===== config.mk =====
export PLATFORM = asap7
export DESIGN_NAME = arb_req_queue_flat
export DESIGN_NICKNAME = d
export VERILOG_FILES = /design/src/rtl/arb_req_queue_pkg.sv /design/src/rtl/arb_req_queue_if.sv /design/src/rtl/arb_req_queue_fifo.sv /design/src/rtl/arb_req_queue.sv /design/src/flat_wrapper.sv
export SDC_FILE = /design/constraint.sdc
export NUM_CORES = 1
export LEC_CHECK = 0
export ABC_AREA = 1
export BUFFER_PORTS_ARGS = -buffer_cell BUFx2_ASAP7_75t_R
export CORE_ASPECT_RATIO = 1.5
export CORE_UTILIZATION = 25
export CORNER = TC
export DETAILED_ROUTE_END_ITERATION = 10
export GPL_ROUTABILITY_DRIVEN = 0
export GPL_TIMING_DRIVEN = 0
export HOLD_SLACK_MARGIN = 12.0
export PLACE_DENSITY = 0.5
export SLEW_MARGIN = 15
export SYNTH_ARGS = -nofsm -noshare
export SYNTH_HDL_FRONTEND = slang
export SYNTH_SLANG_ARGS = --single-unit

===== constraint.sdc =====
# times in ps, capacitances in fF
create_clock -name clk -period 940 [get_ports clk]
set_clock_uncertainty 15 [all_clocks]
set_input_delay 141 -clock clk [delete_from_list [all_inputs] [get_ports clk]]
set_output_delay 141 -clock clk [all_outputs]
set_load 10 [all_outputs]

===== src/rtl/arb_req_queue_pkg.sv =====
// Shared constants, types and helpers for the arbiter ingress queue.
//   N_DEF / DW_DEF / DEPTH_DEF : default requester count, data width, FIFO depth
//   src_t                      : source-ID type for the default requester count
//   lowest_set()               : priority one-hot-to-index, lowest set bit wins
package arb_pkg;

  localparam int unsigned N_DEF     = 4;
  localparam int unsigned DW_DEF    = 8;
  localparam int unsigned DEPTH_DEF = 4;

  // Widest request vector the index helper handles
  localparam int unsigned MAX_N = 32;
  localparam int unsigned IDX_W = $clog2(MAX_N);

  typedef logic [$clog2(N_DEF)-1:0] src_t;

  // Index of the lowest set bit; 0 when no bit is set
  function automatic logic [IDX_W-1:0] lowest_set(input logic [MAX_N-1:0] v);
    lowest_set = '0;
    for (int i = MAX_N - 1; i >= 0; i--) begin
      if (v[i]) lowest_set = IDX_W'(i);
    end
  endfunction

endpackage


===== src/rtl/arb_req_queue_if.sv =====
// Client/arbiter/downstream bundle for arb_req_queue.
//   in_valid/in_data/in_ready : per-client push handshake, client i at [i*DW +: DW]
//   req/grant                 : level request to, one-hot grant from, the arbiter
//   out_valid/out_data/out_src/out_ready : single output stage with source ID
//   grant_err                 : sticky multi-hot grant flag
// slave modport is the queue side, master is the environment side.
interface arb_req_queue_if #(
  parameter int unsigned N  = 4,
  parameter int unsigned DW = 8
);
  localparam int unsigned SW = (N > 1) ? $clog2(N) : 1;

  logic [N-1:0]    in_valid;
  logic [N*DW-1:0] in_data;
  logic [N-1:0]    in_ready;
  logic [N-1:0]    req;
  logic [N-1:0]    grant;
  logic            out_valid;
  logic [DW-1:0]   out_data;
  logic [SW-1:0]   out_src;
  logic            out_ready;
  logic            grant_err;

  modport slave (
    input  in_valid, in_data, grant, out_ready,
    output in_ready, req, out_valid, out_data, out_src, grant_err
  );

  modport master (
    output in_valid, in_data, grant, out_ready,
    input  in_ready, req, out_valid, out_data, out_src, grant_err
  );
endinterface


===== src/rtl/arb_req_queue_fifo.sv =====
// Show-ahead synchronous FIFO, one per requester.
//   clk, rst_n : clock, async active-low reset
//   push/wdata : write strobe and data (ignored when full)
//   pop        : read strobe (caller only pops when non-empty)
//   rdata      : head-of-queue word, combinational from the read pointer
//   count/full/empty : occupancy status
module sync_fifo #(
  parameter int unsigned DW    = 8,
  parameter int unsigned DEPTH = 4
) (
  input  logic                   clk,
  input  logic                   rst_n,
  input  logic                   push,
  input  logic [DW-1:0]          wdata,
  input  logic                   pop,
  output logic [DW-1:0]          rdata,
  output logic [$clog2(DEPTH):0] count,
  output logic                   full,
  output logic                   empty
);
  localparam int unsigned AW = $clog2(DEPTH);
  localparam int unsigned CW = AW + 1;

  logic [DW-1:0] mem [DEPTH];
  logic [AW-1:0] wptr;
  logic [AW-1:0] rptr;
  logic [CW-1:0] cnt;
  logic          do_push;
  logic          do_pop;

  assign full    = (cnt == CW'(DEPTH));
  assign empty   = (cnt == '0);
  assign do_push = push & ~full;
  assign do_pop  = pop & ~empty;
  assign rdata   = mem[rptr];
  assign count   = cnt;

  // Pointers wrap naturally since DEPTH is a power of two
  always_ff @(posedge clk or negedge rst_n) begin
    if (!rst_n) begin
      wptr <= '0;
      rptr <= '0;
      cnt  <= '0;
    end else begin
      if (do_push) wptr <= wptr + AW'(1);
      if (do_pop)  rptr <= rptr + AW'(1);
      cnt <= cnt + CW'(do_push) - CW'(do_pop);
    end
  end

  // Storage needs no reset; occupancy is tracked by cnt
  always_ff @(posedge clk) begin
    if (do_push) mem[wptr] <= wdata;
  end

endmodule


===== src/rtl/arb_req_queue.sv =====
// Per-requester ingress queues feeding a round-robin arbiter.
//   clk, rst_n : clock, async active-low reset
//   bus        : arb_req_queue_if.slave -- client pushes, req/grant to the
//                arbiter, registered output stage with source ID, grant_err
// A non-empty FIFO raises req; the granted FIFO (lowest index if multi-hot)
// pops into the output register when that stage can take a word.
module arb_req_queue
  import arb_pkg::*;
#(
  parameter int unsigned N     = N_DEF,
  parameter int unsigned DW    = DW_DEF,
  parameter int unsigned DEPTH = DEPTH_DEF
) (
  input  logic            clk,
  input  logic            rst_n,
  arb_req_queue_if.slave  bus
);
  localparam int unsigned SW = (N > 1) ? $clog2(N) : 1;
  localparam int unsigned CW = $clog2(DEPTH) + 1;

  logic [DW-1:0] rdata [N];
  logic [CW-1:0] cnt   [N];
  logic [N-1:0]  full;
  logic [N-1:0]  empty;
  logic [N-1:0]  pop;
  logic [N-1:0]  req_w;
  logic [N-1:0]  sel;
  logic [SW-1:0] pop_idx;
  logic          stage_free;
  logic          pop_en;
  logic          multi_hot;

  logic          out_valid_q, out_valid_d;
  logic [DW-1:0] out_data_q,  out_data_d;
  logic [SW-1:0] out_src_q,   out_src_d;
  logic          err_q,       err_d;

  // Per-client queues
  for (genvar i = 0; i < N; i++) begin : g_fifo
    sync_fifo #(.DW(DW), .DEPTH(DEPTH)) u_fifo (
      .clk   (clk),
      .rst_n (rst_n),
      .push  (bus.in_valid[i]),
      .wdata (bus.in_data[i*DW +: DW]),
      .pop   (pop[i]),
      .rdata (rdata[i]),
      .count (cnt[i]),
      .full  (full[i]),
      .empty (empty[i])
    );

    // req depends only on stored occupancy, never on grant or in_valid
    assign req_w[i] = (cnt[i] != '0);
    assign pop[i]   = pop_en & (pop_idx == SW'(i)) & ~empty[i];
  end

  assign bus.in_ready = ~full;
  assign bus.req      = req_w;

  // Stale grants (to empty FIFOs) drop out here
  assign sel        = bus.grant & req_w;
  assign stage_free = ~out_valid_q | bus.out_ready;
  assign pop_en     = (sel != '0) & stage_free;
  assign pop_idx    = SW'(lowest_set(MAX_N'(sel)));
  assign multi_hot  = ((bus.grant & (bus.grant - N'(1))) != '0);

  // Output stage next-state
  always_comb begin
    out_valid_d = out_valid_q;
    out_data_d  = out_data_q;
    out_src_d   = out_src_q;
    err_d       = err_q | multi_hot;
    if (pop_en) begin
      out_valid_d = 1'b1;
      out_data_d  = rdata[pop_idx];
      out_src_d   = pop_idx;
    end else if (bus.out_ready) begin
      out_valid_d = 1'b0;
    end
  end

  always_ff @(posedge clk or negedge rst_n) begin
    if (!rst_n) begin
      out_valid_q <= 1'b0;
      out_data_q  <= '0;
      out_src_q   <= '0;
      err_q       <= 1'b0;
    end else begin
      out_valid_q <= out_valid_d;
      out_data_q  <= out_data_d;
      out_src_q   <= out_src_d;
      err_q       <= err_d;
    end
  end

  assign bus.out_valid = out_valid_q;
  assign bus.out_data  = out_data_q;
  assign bus.out_src   = out_src_q;
  assign bus.grant_err = err_q;

endmodule


===== src/flat_wrapper.sv =====
// flat-port wrapper written by rule: the top's interface ports become plain ports
module arb_req_queue_flat import arb_pkg::*;
#(
  parameter int unsigned N     = N_DEF,
  parameter int unsigned DW    = DW_DEF,
  parameter int unsigned DEPTH = DEPTH_DEF
)
  (clk, rst_n, bus_in_valid, bus_in_data, bus_grant, bus_out_ready, bus_in_ready, bus_req, bus_out_valid, bus_out_data, bus_out_src, bus_grant_err);
  arb_req_queue_if #(.N(N), .DW(DW)) bus_i ();
  input  logic clk;
  input  logic rst_n;
  input wire logic [$bits(bus_i.in_valid)-1:0] bus_in_valid;
  input wire logic [$bits(bus_i.in_data)-1:0] bus_in_data;
  input wire logic [$bits(bus_i.grant)-1:0] bus_grant;
  input wire logic [$bits(bus_i.out_ready)-1:0] bus_out_ready;
  output wire logic [$bits(bus_i.in_ready)-1:0] bus_in_ready;
  output wire logic [$bits(bus_i.req)-1:0] bus_req;
  output wire logic [$bits(bus_i.out_valid)-1:0] bus_out_valid;
  output wire logic [$bits(bus_i.out_data)-1:0] bus_out_data;
  output wire logic [$bits(bus_i.out_src)-1:0] bus_out_src;
  output wire logic [$bits(bus_i.grant_err)-1:0] bus_grant_err;
  assign bus_i.in_valid = bus_in_valid;
  assign bus_i.in_data = bus_in_data;
  assign bus_i.grant = bus_grant;
  assign bus_i.out_ready = bus_out_ready;
  assign bus_in_ready = bus_i.in_ready;
  assign bus_req = bus_i.req;
  assign bus_out_valid = bus_i.out_valid;
  assign bus_out_data = bus_i.out_data;
  assign bus_out_src = bus_i.out_src;
  assign bus_grant_err = bus_i.grant_err;
  arb_req_queue #(.N(N), .DW(DW), .DEPTH(DEPTH)) u_core (.clk(clk), .rst_n(rst_n), .bus(bus_i));
endmodule

### After elaboration in Yosys (flattened, before gate mapping)

Memories as Yosys holds them, arrays and structs flattened.
Index checks and enable logic that the tools add are counted.

* input port bits: 43
* logic and storage cells: 106
* RAM bits: 128
* flip-flop bits (word level): 40
* memories: 4

* mux-type cells: 17
* $lt $le $gt $ge: 1
* equality and inequality tests: 7
* bitwise operators: 32
* add/subtract/negate cells: 17
* reduce and logical (&&, ||, !) cells: 12

Memories
* u_core.g_fifo[0].u_fifo.mem: depth 4, width 8, rd ports 1, clocked after memory_dff 0, wr ports 1, RTL line arb_req_queue_fifo.sv:24 `logic [DW-1:0] mem [DEPTH];`
* u_core.g_fifo[1].u_fifo.mem: depth 4, width 8, rd ports 1, clocked after memory_dff 0, wr ports 1, RTL line arb_req_queue_fifo.sv:24
* u_core.g_fifo[2].u_fifo.mem: depth 4, width 8, rd ports 1, clocked after memory_dff 0, wr ports 1, RTL line arb_req_queue_fifo.sv:24
* u_core.g_fifo[3].u_fifo.mem: depth 4, width 8, rd ports 1, clocked after memory_dff 0, wr ports 1, RTL line arb_req_queue_fifo.sv:24

Operators with widths (number)
* AND 1 bit: 17
* adder 2 x 1 -> 2 bit (second input constant): 8
* binary-select mux 8 bit (select 2 bit): 1
* 2-to-1 mux 8 bit: 2
* adder 3 x 1 -> 3 bit: 4
* == test 3 bit (second input constant): 4
* logical NOT 3 bit: 4
* nonzero test 3 bit: 4
* subtractor 3 x 1 -> 3 bit: 4
* 2-to-1 mux 1 bit: 10
* inverter 1 bit: 9
* AND 4 bit: 2
* 2-to-1 mux 2 bit: 4
* nonzero test 4 bit: 2
* == test 2 bit (second input constant): 2
* inverter 4 bit: 1
* subtractor 4 x 1 -> 4 bit (second input constant): 1
* >= comparator 3 bit (second input constant): 1
* inverter 2 -> 3 bit: 1
* == test 2 x 1 -> 1 bit (second input constant): 1
* logical NOT 2 bit: 1
* OR 1 bit: 2
* nonzero test 2 bit: 1

### Longest topological paths before layout

Gate-level depths: netlist of the first run.

* depth after elaboration: 11
* mapped depth: 10
* mapped depth without buffers: 9

### Modules after synthesis

A second synthesis of the first run with hierarchy kept.

* cells, all modules: 1093
* area, all modules: 137.912 um^2

By module, submodules not included
* sync_fifo (u_core.g_fifo[0].u_fifo ...): times used 3, cells each 230, area an instance 29.758 um^2, seq. area each 11.985 um^2
* sync_fifo (u_core.g_fifo[1].u_fifo): times used 1, cells each 229, area an instance 29.714 um^2, seq. area each 11.985 um^2
* arb_req_queue: times used 1, cells each 174, area an instance 18.925 um^2, seq. area each 4.549 um^2

### Least setup slack after synthesis of the first run

No wires, ideal clock.

* path kind: in2reg
* start point: input port bus_grant[0]
* end point: register u_core.g_fifo[2].u_fifo.cnt[2]
* path slack: 548.6 ps
* arrival time: 357.5 ps
* library setup time: 18.9 ps
* buffers on the path: 0
* required time: 906.1 ps
* stages on the path: 8
* cell sequence: OAI21x1 AND2x4 NAND2x1 AND2x2 NOR2x1 NOR2x1 FAx1 XOR2x2

* longest elaborated chain between the ends: 7

RTL lines
* start, declared: RTL line flat_wrapper.sv:14 `input wire logic [$bits(bus_i.grant)-1:0] bus_grant;`
* AND 4 bit *: RTL line arb_req_queue.sv:61 `assign sel = bus.grant & req_w;`
* nonzero test 4 bit / 2-to-1 mux 2 bit (equally long branches): RTL line arb_req_queue.sv:63, arb_req_queue_pkg.sv:21
* AND 1 bit / == test 2 bit (equally long branches): RTL line arb_req_queue.sv:63, arb_req_queue.sv:54
* AND 1 bit * (2 in a row): RTL line arb_req_queue.sv:54 `assign pop[i] = pop_en & (pop_idx == SW'(i)) & ~empty[i];`
* AND 1 bit *: RTL line arb_req_queue_fifo.sv:34 `assign do_pop = pop & ~empty;`
* subtractor 3 x 1 -> 3 bit *: RTL line arb_req_queue_fifo.sv:47 `cnt <= cnt + CW'(do_push) - CW'(do_pop);`
* end signal, assigned: RTL line arb_req_queue_fifo.sv:47
* end, declared: RTL line arb_req_queue_fifo.sv:27 `logic [CW-1:0] cnt;`

Every way passes the cells marked *; elsewhere a longest branch is shown, timed or not.
A chain may end at the register's enable or synchronous reset.

### Worst setup path in the final report of the first run

* start point: register u_core.g_fifo[0].u_fifo.cnt[1]
* end point: output port bus_in_ready[0]

* longest elaborated chain between the ends: 2

RTL lines
* start, declared: RTL line arb_req_queue_fifo.sv:27
* start signal, assigned: RTL line arb_req_queue_fifo.sv:47
* == test 3 bit: RTL line arb_req_queue_fifo.sv:31 `assign full = (cnt == CW'(DEPTH));`
* inverter 4 bit: RTL line arb_req_queue.sv:57 `assign bus.in_ready = ~full;`
* end, declared: RTL line flat_wrapper.sv:16 `output wire logic [$bits(bus_i.in_ready)-1:0] bus_in_ready;`

No other way between the ends.

==> results of run 1 <==
## layer usage
layer	up-vias	wire (um)	share of wire (%)
M1	3146	-	-
M2	4295	1020	39
M3	236	1360	52
M4	55	136	5.2
M5	2	82	3.2
M6	2	0	0
M7	-	0	0
## placed cells by master, fill, tap and decap left out
cell type,count
BUFx6f,6
OR2x6,1
OAI21x1,37
OA21x2,71
NAND2x1,112
INVx3,5
AND4x1,1
OR3x1,13
BUFx2,81
AO21x1,121
FAx1,4
AOI21x1,52
BUFx4f,3
NOR2x1,114
BUFx8,1
BUFx16f,16
AND3x1,2
INVx6,3
BUFx24,2
DFFHQNx1,128
CKINVDCx6p67,1
DFFASRHQNx1,40
BUFx3,21
AO32x1,5
OAI22x1,3
INVx1,96
INVx2,3
NOR2x2,5
NAND2x2,10
AND2x2,9
OA22x2,2
AND2x4,3
XOR2x2,26
NAND3x1,3
OA211x2,2
AOI22x1,5
INVx5,3
TIEHIx1,40
## power breakdown
part	leakage (nW)	total (mW)	internal (mW)	switching, mW
clock network	11.3	0.249	0.151	0.0977
logic	59.1	0.638	0.286	0.352
registers	36.5	0.474	0.399	0.0745
total	107	1.36	0.836	0.525
## state kept, by name, indices dropped and copies added (netlist names)
name	count
u_core.bus.out_src	2
u_core.bus.out_valid	1
u_core.g_fifo.u_fifo.wptr	8
u_core.bus.out_data	8
u_core.g_fifo.u_fifo.rptr	8
u_core.bus.grant_err	1
u_core.g_fifo.u_fifo.mem	128
u_core.g_fifo.u_fifo.count	12
## final cells by class
class	instances	area (um2)
repair buffers	62	4.52
fillers	2241	339
multi-input cells	601	60.7
inverters	101	4.55
well taps	198	5.77
plain buffers	46	4.18
clock buffers	22	6.44
clock inverters	10	1.20
tie cells	40	1.75
flip-flops and latches	168	52.5
## how the worst max path moves through the flow
stage                                startpoint                                to  slack [ps]
2_1_floorplan                      bus_grant[0]  u_core.g_fifo[2].u_fifo.count[2]         549
3_3_place_gp                       bus_grant[0]  u_core.g_fifo[2].u_fifo.count[1]         504
3_5_place_dp                       bus_grant[0]  u_core.g_fifo[2].u_fifo.count[2]         504
4_1_cts        u_core.g_fifo[0].u_fifo.count[1]                   bus_in_ready[0]         513
5_1_grt        u_core.g_fifo[0].u_fifo.count[1]                   bus_in_ready[0]         513
6_report       u_core.g_fifo[0].u_fifo.count[1]                   bus_in_ready[0]         522
## cell families (layout without fill, tap and decap cells)
kind of cell,Yosys count,in the layout,synth area share (%)
buf+inv,147,241,7.16
flops,168,168,43.0
simple gates,273,273,20.7
compound gates,298,298,25.0
xor+xnor,26,26,3.42
fa+ha+maj,4,4,0.669
other cells,1,40,0.0359
## through the flow
step                      instance area, um2  instances
final                                    142       1248
after global placement                   134       1216
after detailed placement                 134       1216
after CTS                                142       1248
after global routing                     142       1248
after floorplan                          124        956
==> summary.txt, run 1 <==
Worst setup path
  • Crit path arrival time: ~260 ps
  • Most Frequent Cell on Critical Path: NAND2x2
  • CP max FO: 3
  • Crit Path Class: flip-flop to primary output
  • WP buf/inv: 2
  • Critical R2R Launch: u_core.g_fifo[0].u_fifo.count[1]
  • Req. time, crit path: just under 800 ps
  • Crit-path slowest cell: DFFASRHQNx1
  • R2R cell count: 9
  • Family with the most delay on the worst path: flip-flops
  • CP cell instances: NAND2x2 > INVx1 > NAND2x2 > BUFx2
  • Worst r2r dst: u_core.g_fifo[2].u_fifo.count[2]
  • Flop2flop setup slack: about 560 ps
  • Worst Setup End Kind: primary output
  • Slowest stage delay, CP: ~78 ps
  • Levels on crit path: 4
  • Critical path startpoint category: flip-flop

GRT
  • Global-route M2 utilization: about an eighth
  • Grt ovf: 0
  • GRT Util Overall: approximately 5.6%
  • Global Route M4 Usage: under 10%
  • Vias in the first global route: 7339
  • Global-route wire length before repair: 4020 um
  • Grt peak-use layer: M3
  • Largest net degree at the start of global routing: 41
  • M3 Use GR: between 10% and 20%

Timing
  • Slew @ Worst Pin: roughly 200 ps
  • Final period utilization: between 40 and 50%
  • Final-report max-slew violation count: 0
  • WHS: between 40 and 50 ps
  • Slew margin rel.: a little under two fifths
  • Fin. Hold Viols: 0
  • Setup TNS: 0 ps
  • Tmin final: ~420 ps
  • RSZ-0062 raised after global routing: false
  • Fmax: 2.39 GHz
  • Final setup vio count: 0
  • Final worst slack: roughly 520 ps

Finish
  • Share of layout cells above drive strength 1: 26.1%
  • Area added between synthesis and finish: 16.1%
  • Inserted Diodes: 0
  • NumNets Final: 1084
  • Finished Core Util: between 20 and 30%

Clock tree
  • Post-CTS resize count: 0
  • Reg clk slew, reported paths: 13 ps
  • Worst-case clock buffer depth: 2
  • Worst-Skew Late Latency: around 82 ps
  • Post-CTS Setup Repair Bufs: 0
  • CTS buffer count: 17
  • Hold buffers post-CTS: 0
  • H-tree depth: 4
  • CTS root buf: BUFx8
  • CTS sink count: between 150 and 200
  • CTS tree: done

Yosys
  • Top cell type's share of synthesized area: between 30% and 40%
  • Yosys warns: 1
  • Asr flop ratio synth: around a quarter
  • Main area contributors after synthesis: DFFHQNx1 (31%), DFFASRHQNx1 (12%), AO21x1 (8.7%), NOR2x1 (8.2%), NAND2x1 (8.0%)
  • Sequential share of the synthesized area: 43.0%
  • Unique masters post-synth: 33
  • Top-count cell post-synth: DFFHQNx1
  • Syn Inst Count: about 900
  • Synthesized area: around 120 um2
  • Synth area leader: DFFHQNx1
  • FF+latch count, synth: 168
  • Ys flop type: DFFHQNx1
  • Synth top cells by count: DFFHQNx1 (128), AO21x1 (121), NOR2x1 (114), NAND2x1 (112), INVx1 (96)
  • Mean Syn Cell Area: 0.133 um2

Pwr
  • Leak: 107 nW
  • Worst-case vdd ir drop: around 2200 uV
  • Overall Power: 1.36 mW
  • Power per cell area: just under 10000 mW/mm2

Placement
  • PortBufs: between 60 and 70
  • DP Worst Slack: slightly above 500 ps
  • Dpl hpwl: roughly 2000 um

Drt
  • Vias per cell: around 6.2
  • # DRC: 0
  • Routed wire per std cell: between 2 and 2.5 um
  • Antenna viol nets, final: 0
  • Via count: slightly below 8000
  • DR pass1 iterations: 4
  • Initial drt markers: roughly 120
  • Routed WL: between 2000 and 3000 um

Floorplan
  • Die area: 582 um2
  • Starting density of the core: between 20% and 30%
  • FP Rows: between 90 and 100
  • Die Wd: 20.0 um
  • Num ports: 63
  • Core footprint: 481 um2
  • Die height: between 20 and 30 um

Hold path
  • Worst Hold Endpoint: u_core.bus.grant_err
  • WHS Path Cells: 1
  • Min-Delay Path Class: flip-flop to flip-flop
  • HP Start: u_core.bus.grant_err

Status
  • Status: finished clean

Run
  • Max_cap viols: 0
(Power assumes the default switching activity.)
==> run 2: changes to the inputs <==
==> constraint.sdc (replaced) <==
# times in ps, capacitances in fF
create_clock -name clk -period 425 [get_ports clk]
set_clock_uncertainty 15 [all_clocks]
set_input_delay 63.75 -clock clk [delete_from_list [all_inputs] [get_ports clk]]
set_output_delay 63.75 -clock clk [all_outputs]
set_load 10 [all_outputs]
==> run 2 against run 1 <==
Compared with the run above:
- design area up 3.3%
- core utilization rose by 0.97 points
- sequential cell count is the same
- setup slack got worse by 480 ps
- via count up 3.4%
- sequential share of layout area shrank 1.2 points
- combinational power up 120%
==> summary.txt, run 2 (synthesized netlist as in run 1, its figures left out) <==
Timing
  • Final period utilization: between 80% and 90%
  • Final worst slack: 43.2 ps (was 522 ps)
  • Slew margin rel.: 47.3% (was 37.5%)
  • Slew @ Worst Pin: 168 ps (was 200 ps)
  • Fmax: between 2 and 3 GHz
  • Final-report max-slew violation count: 0 (unchanged)
  • Final setup vio count: 0 (unchanged)
  • Tmin final: between 300 and 400 ps
  • Fin. Hold Viols: 0 (unchanged)
  • Setup TNS: 0 ps (unchanged)
  • RSZ-0062 raised after global routing: false (unchanged)

GRT
  • Global-route wire length before repair: 4090 um (was 4020 um)
  • Largest net degree at the start of global routing: 35 (was 41)
  • GRT Util Overall: 5.67% (was 5.59%)
  • Vias in the first global route: 7647 (was 7339)
  • Grt ovf: 0 (unchanged)

Clock tree
  • CTS buffer count: 17 (unchanged)
  • Worst-Skew Late Latency: 81 ps (was 82 ps)
  • Worst-case clock buffer depth: 2 (unchanged)
  • CTS tree: done (unchanged)
  • CTS root buf: BUFx8 (unchanged)
  • Post-CTS Setup Repair Bufs: 0 (unchanged)
  • Reg clk slew, reported paths: 13 ps (about the same)
  • CTS sink count: 168 (unchanged)
  • H-tree depth: 4 (unchanged)

Finish
  • Reg with most FFs: u_core.g_fifo.u_fifo.mem (unchanged)
  • Most common cell after layout, fill and taps aside: BUFx2 (was DFFHQNx1)
  • Commonest non-fill, non-tap cells in the layout: BUFx2 (145), DFFHQNx1 (128), AO21x1 (121), NOR2x1 (114), NAND2x1 (112) (was DFFHQNx1 (128), AO21x1 (121), NOR2x1 (114), NAND2x1 (112), INVx1 (96))
  • Area added between synthesis and finish: 19.9% (was 16.1%)
  • Max reg flops: 128 (unchanged)
  • Fillcell total: 2290 (was 2241)
  • Share of layout cells above drive strength 1: 30.3% (was 26.1%)
  • Inserted Diodes: 0 (unchanged)
  • NumNets Final: 1148 (was 1084)

Floorplan
  • FP Rows: 99 (unchanged)
  • Starting density of the core: 25.4% (unchanged)
  • Die height: 29.1 um (unchanged)
  • Core footprint: 481 um2 (unchanged)
  • Die area: 582 um2 (unchanged)
  • Num ports: 63 (unchanged)
  • Die Wd: 20.0 um (unchanged)

Worst setup path
  • Slowest stage delay, CP: 78 ps (about the same)
  • CP max FO: 8 (was 3)
  • Critical path startpoint category: flip-flop (unchanged)
  • R2R cell count: 9 (unchanged)
  • Crit-path slowest cell: DFFASRHQNx1 (unchanged)
  • Most Frequent Cell on Critical Path: NOR2x1 (was NAND2x2)
  • Req. time, crit path: 469 ps (was 784 ps)
  • Crit Path Class: flip-flop to flip-flop (was flip-flop to primary output)
  • Crit path arrival time: 425 ps (was 262 ps)
  • Worst Setup End Kind: flip-flop (was primary output)
  • Flop2flop setup slack: 43 ps (was 558 ps)
  • CP cell instances: NAND2x2 > OAI21x1 > AND2x4 > NAND2x1 > AND2x2 > NOR2x1 > NOR2x1 > FAx1 > XOR2x2 (was NAND2x2 > INVx1 > NAND2x2 > BUFx2)

Drt
  • Routed WL: 2630 um (was 2600 um)
  • Routed wire per std cell: 2.01 um (was 2.08 um)
  • Initial drt markers: 129 (was 121)
  • Antenna viol nets, final: 0 (unchanged)
  • Via count: 7997 (was 7736)
  • Vias per cell: 6.10 (was 6.20)
  • # DRC: 0 (unchanged)
  • DR pass1 iterations: 4 (unchanged)

Hold path
  • WHS Path Cells: 3 (was 1)
  • Min-Delay Path Class: primary input to flip-flop (was flip-flop to flip-flop)

Placement
  • DP Worst Slack: 46.6 ps (was 504 ps)
  • PortBufs: 62 (unchanged)
  • Dpl hpwl: 1990 um (unchanged)

Run
  • Max_cap viols: 0 (unchanged)

Pwr
  • Power per cell area: 20600 mW/mm2 (was 9610 mW/mm2)
  • Leak: 111 nW (was 107 nW)
  • Worst-case vdd ir drop: 4770 uV (was 2160 uV)

Status
  • Status: finished clean (unchanged)
==> run 2: power by group <==
| group | leakage [nW] | internal [mW] | switching, mW |
|---|---|---|---|
| registers | 36.5 | 0.883 | 0.165 |
| clock network | 11.3 | 0.335 | 0.216 |
| logic | 63.5 | 0.639 | 0.783 |
| total | 111 | 1.86 | 1.16 |
==> run 2: timing repair <==
action | CTS | global route
hold endpoints to repair | 141 | 4
hold buffers | 60 | 4
gates resized for setup | 0 | 0
==> run 2: layout make-up <==
class / instances / area, um2 / area share [%]
Buffer: 46 / 4.18 / 2.86
Clock buffer: 22 / 6.44 / 4.41
Clock inverter: 10 / 1.20 / 0.817
Inverter: 101 / 4.55 / 3.11
Multi-Input combinational cell: 601 / 60.7 / 41.5
Sequential cell: 168 / 52.5 / 35.9
Tap cell: 198 / 5.77 / 3.95
Tie cell: 40 / 1.75 / 1.20
Timing Repair Buffer: 126 / 9.19 / 6.28
==> run 2: worst paths after layout <==
| path | startpoint | endpoint |
|---|---|---|
| max in group asynchronous | rst_n | u_core.bus.grant_err |
| worst max register to register | u_core.g_fifo[0].u_fifo.count[1] | u_core.g_fifo[2].u_fifo.count[2] |
| worst max-delay path | u_core.g_fifo[0].u_fifo.count[1] | u_core.g_fifo[2].u_fifo.count[2] |
| worst min register to register | u_core.g_fifo[3].u_fifo.mem[1][1] | u_core.g_fifo[3].u_fifo.mem[1][1] |
| min in group asynchronous | rst_n | u_core.g_fifo[0].u_fifo.rptr[0] |
| worst min-delay path | bus_in_data[16] | u_core.g_fifo[2].u_fifo.mem[2][0] |
==> run 2: critical path: cells and delay by family (launching register included) <==
family / cells / cell delay [ps]
xor gates and xnor gates: 1 / 40
adders and majority gates: 1 / 25
and+or+nand+nor: 6 / 158
AOI/OAI and AO/OA: 1 / 41
DFF: 1 / 78
==> run 2: routing by layer <==
layer | up-vias | track usage, % | wire [um]
M3 | 231 | 12.3 | 1390
M1 | 3274 | - | -
M4 | 60 | 1.34 | 110
M2 | 4428 | 12.0 | 1050
M5 | 2 | 1.84 | 74
M6 | 2 | 0 | 0
M7 | - | 0 | 2
==> run 2: per-stage QoR <==
| step | cells | util [%] | total power, mW | hold WS, ps | area [um2] |
|---|---|---|---|---|---|
| 6_report | 1312 | 30.4 | 3.02 | 15.4 | 146 |
| 3_5_place_dp | 1216 | 27.9 | 2.48 | 41.1 | 134 |
| 5_1_grt | 1312 | 30.4 | 3.13 | 12.9 | 146 |
| 4_1_cts | 1308 | 30.4 | 3.04 | 12.3 | 146 |
| 3_3_place_gp | 1216 | 27.9 | 2.48 | 41.2 | 134 |
| 2_1_floorplan | 956 | - | 2.28 | 27.6 | 124 |
==> run 3: changes to the inputs <==
--- a/config.mk
+++ b/config.mk
@@ -8,13 +8,15 @@
 export ABC_AREA = 1
 export BUFFER_PORTS_ARGS = -buffer_cell BUFx2_ASAP7_75t_R
 export CORE_ASPECT_RATIO = 1.5
-export CORE_UTILIZATION = 25
+export CORE_UTILIZATION = 35
 export CORNER = TC
+export CTS_BUF_LIST = BUFx2_ASAP7_75t_R BUFx4_ASAP7_75t_R BUFx8_ASAP7_75t_R
 export DETAILED_ROUTE_END_ITERATION = 10
 export GPL_ROUTABILITY_DRIVEN = 0
 export GPL_TIMING_DRIVEN = 0
 export HOLD_SLACK_MARGIN = 12.0
-export PLACE_DENSITY = 0.5
+export PLACE_DENSITY = 0.61
+export SKIP_CTS_REPAIR_TIMING = 1
 export SLEW_MARGIN = 15
 export SYNTH_ARGS = -nofsm -noshare
 export SYNTH_HDL_FRONTEND = slang
==> run 3 against run 2 <==
Compared with the run above:
- sequential share of layout area is 1.6 points higher
- global-route usage grew 1.4 points
- critical path depth is the same
- first-iteration DRC count is 15% lower
- sequential cell count stayed put
- setup slack improved by 1.9 ps
- core utilization is 10 points higher
- final cell count decreased by 4.7%
- combinational power is essentially flat
- maximum frequency is 0.49% higher
- worst hold slack gained 7.6 ps
- count of clock-buffer cells in the layout shrank 2
- critical endpoint unchanged
==> summary.txt, run 3 (synthesized netlist as in run 1, its figures left out) <==
Timing
  • WHS: 23.0 ps (was 15.4 ps)
  • Final setup vio count: 0 (unchanged)
  • Fmax: 2.63 GHz (was 2.62 GHz)
  • Final worst slack: 45.1 ps (was 43.2 ps)
  • Slew @ Worst Pin: 199 ps (was 168 ps)
  • Final period utilization: 89.4% (was 89.8%)
  • Fin. Hold Viols: 0 (unchanged)
  • Final-report max-slew violation count: 0 (unchanged)
  • Tmin final: 380 ps (was 382 ps)
  • Setup TNS: 0 ps (unchanged)
  • RSZ-0062 raised after global routing: false (unchanged)
  • Slew margin rel.: 37.9% (was 47.3%)

Floorplan
  • FP Rows: 84 (was 99)
  • Num ports: 63 (unchanged)
  • Die height: 24.9 um (was 29.1 um)
  • Core footprint: 344 um2 (was 481 um2)
  • Starting density of the core: 35.4% (was 25.4%)
  • Die Wd: 17.2 um (was 20.0 um)
  • Die area: 429 um2 (was 582 um2)

Worst setup path
  • Slowest stage delay, CP: 79 ps (was 78 ps)
  • Crit-path slowest cell: DFFASRHQNx1 (unchanged)
  • Crit Path Class: flip-flop to flip-flop (unchanged)
  • Most Frequent Cell on Critical Path: NOR2x1 (unchanged)
  • Req. time, crit path: 457 ps (was 469 ps)
  • Worst Setup End Kind: flip-flop (unchanged)
  • WP buf/inv: 0 (unchanged)
  • Family with the most delay on the worst path: simple AND/OR/NAND/NOR gates (unchanged)
  • Critical R2R Launch: u_core.g_fifo[0].u_fifo.count[1] (unchanged)
  • Crit path arrival time: 412 ps (was 425 ps)
  • Critical path startpoint category: flip-flop (unchanged)
  • Setup crit start: u_core.g_fifo[0].u_fifo.count[1] (unchanged)
  • CP max FO: 8 (unchanged)
  • CP cell instances: NAND2x2 > OAI21x1 > AND2x4 > NAND2x1 > AND2x2 > NOR2x1 > NOR2x1 > FAx1 > XOR2x2 (unchanged)

Finish
  • Area added between synthesis and finish: 14.8% (was 19.9%)
  • NumNets Final: 1117 (was 1148)
  • Commonest non-fill, non-tap cells in the layout: DFFHQNx1 (128), AO21x1 (121), NOR2x1 (114), BUFx2 (113), NAND2x1 (112) (was BUFx2 (145), DFFHQNx1 (128), AO21x1 (121), NOR2x1 (114), NAND2x1 (112))
  • Post-Layout Cell Count: 1250 (was 1312)
  • Most common cell after layout, fill and taps aside: DFFHQNx1 (was BUFx2)
  • Inserted Diodes: 0 (unchanged)
  • Share of layout cells above drive strength 1: 28.3% (was 30.3%)
  • Max reg flops: 128 (unchanged)
  • Reg with most FFs: u_core.g_fifo.u_fifo.mem (unchanged)

GRT
  • Global-route wire length before repair: 3780 um (was 4090 um)
  • Largest net degree at the start of global routing: 41 (was 35)
  • Grt ovf: 0 (unchanged)
  • Vias in the first global route: 7320 (was 7647)
  • GRT Util Overall: 7.04% (was 5.67%)

Placement
  • Total placed cells including tap cells: 1186 (was 1216)
  • Dpl hpwl: 1820 um (was 1990 um)
  • PortBufs: 62 (unchanged)
  • DP Worst Slack: 49.7 ps (was 46.6 ps)

Clock tree
  • CTS root buf: BUFx8 (unchanged)
  • CTS sink count: 168 (unchanged)
  • CTS tree: done (unchanged)
  • Reg clk slew, reported paths: 17 ps (was 13 ps)
  • Worst-Skew Late Latency: 65 ps (was 81 ps)
  • CTS buffer count: 17 (unchanged)
  • Worst-case clock buffer depth: 2 (unchanged)
  • H-tree depth: 4 (unchanged)

Pwr
  • Leak: 103 nW (was 111 nW)
  • Worst-case vdd ir drop: 5070 uV (was 4770 uV)
  • Overall Power: 2.79 mW (was 3.02 mW)
  • Power per cell area: 19900 mW/mm2 (was 20600 mW/mm2)

Drt
  • # DRC: 0 (unchanged)
  • Vias per cell: 6.27 (was 6.10)
  • Routed WL: 2390 um (was 2630 um)
  • DR pass1 iterations: 3 (was 4)
  • Via count: 7840 (was 7997)
  • Initial drt markers: 110 (was 129)
  • Routed wire per std cell: 1.91 um (was 2.01 um)
  • Antenna viol nets, final: 0 (unchanged)

Status
  • Status: finished clean (unchanged)

Hold path
  • Min-Delay Path Class: primary input to asynchronous set/reset pin (was primary input to flip-flop)

Run
  • Max_cap viols: 0 (unchanged)
-- run 3: area by class of cell --
type	instances	area (um2)
plain buffers	46	4.18
clock buffers	20	3.40
clock inverters	11	1.12
fillers	1768	204
inverters	101	4.55
multi-input cells	601	60.7
flip-flops and latches	168	52.5
well taps	168	4.90
tie cells	40	1.75
repair buffers	95	6.93
-- run 3: report_power, final --
group	switching [mW]	total, mW	internal (mW)
sequential	0.166	1.05	0.880
combinational	0.767	1.40	0.636
clock	0.176	0.341	0.165
total	1.11	2.79	1.68
-- run 3: metrics by stage --
step	cell area (um2)	utilization (%)
floorplan	124	-
global placement	133	38.7
detailed placement	133	38.7
CTS	138	40.0
global route	140	40.7
finish	140	40.7
-- run 3: per-layer routing --
layer | global-route usage [%] | vias up | wire (um)
M7 | 0 | - | 0
M4 | 1.46 | 59 | 115
M1 | - | 3211 | -
M5 | 2.52 | 0 | 66
M2 | 14.7 | 4331 | 915
M3 | 15.3 | 239 | 1300
M6 | 0 | 0 | 0
-- run 3: final timing paths --
path / to / slack [ps] / cells past startpoint
min reg2reg: u_core.bus.grant_err / 41 / 1
min in group clk: u_core.g_fifo[1].u_fifo.mem[3][6] / 25 / 3
max in group asynchronous: u_core.g_fifo[3].u_fifo.rptr[1] / 317 / 2
max: u_core.g_fifo[2].u_fifo.count[2] / 45 / 9
min: u_core.g_fifo[0].u_fifo.wptr[0] / 23 / 2
max reg2reg: u_core.g_fifo[2].u_fifo.count[2] / 45 / 9
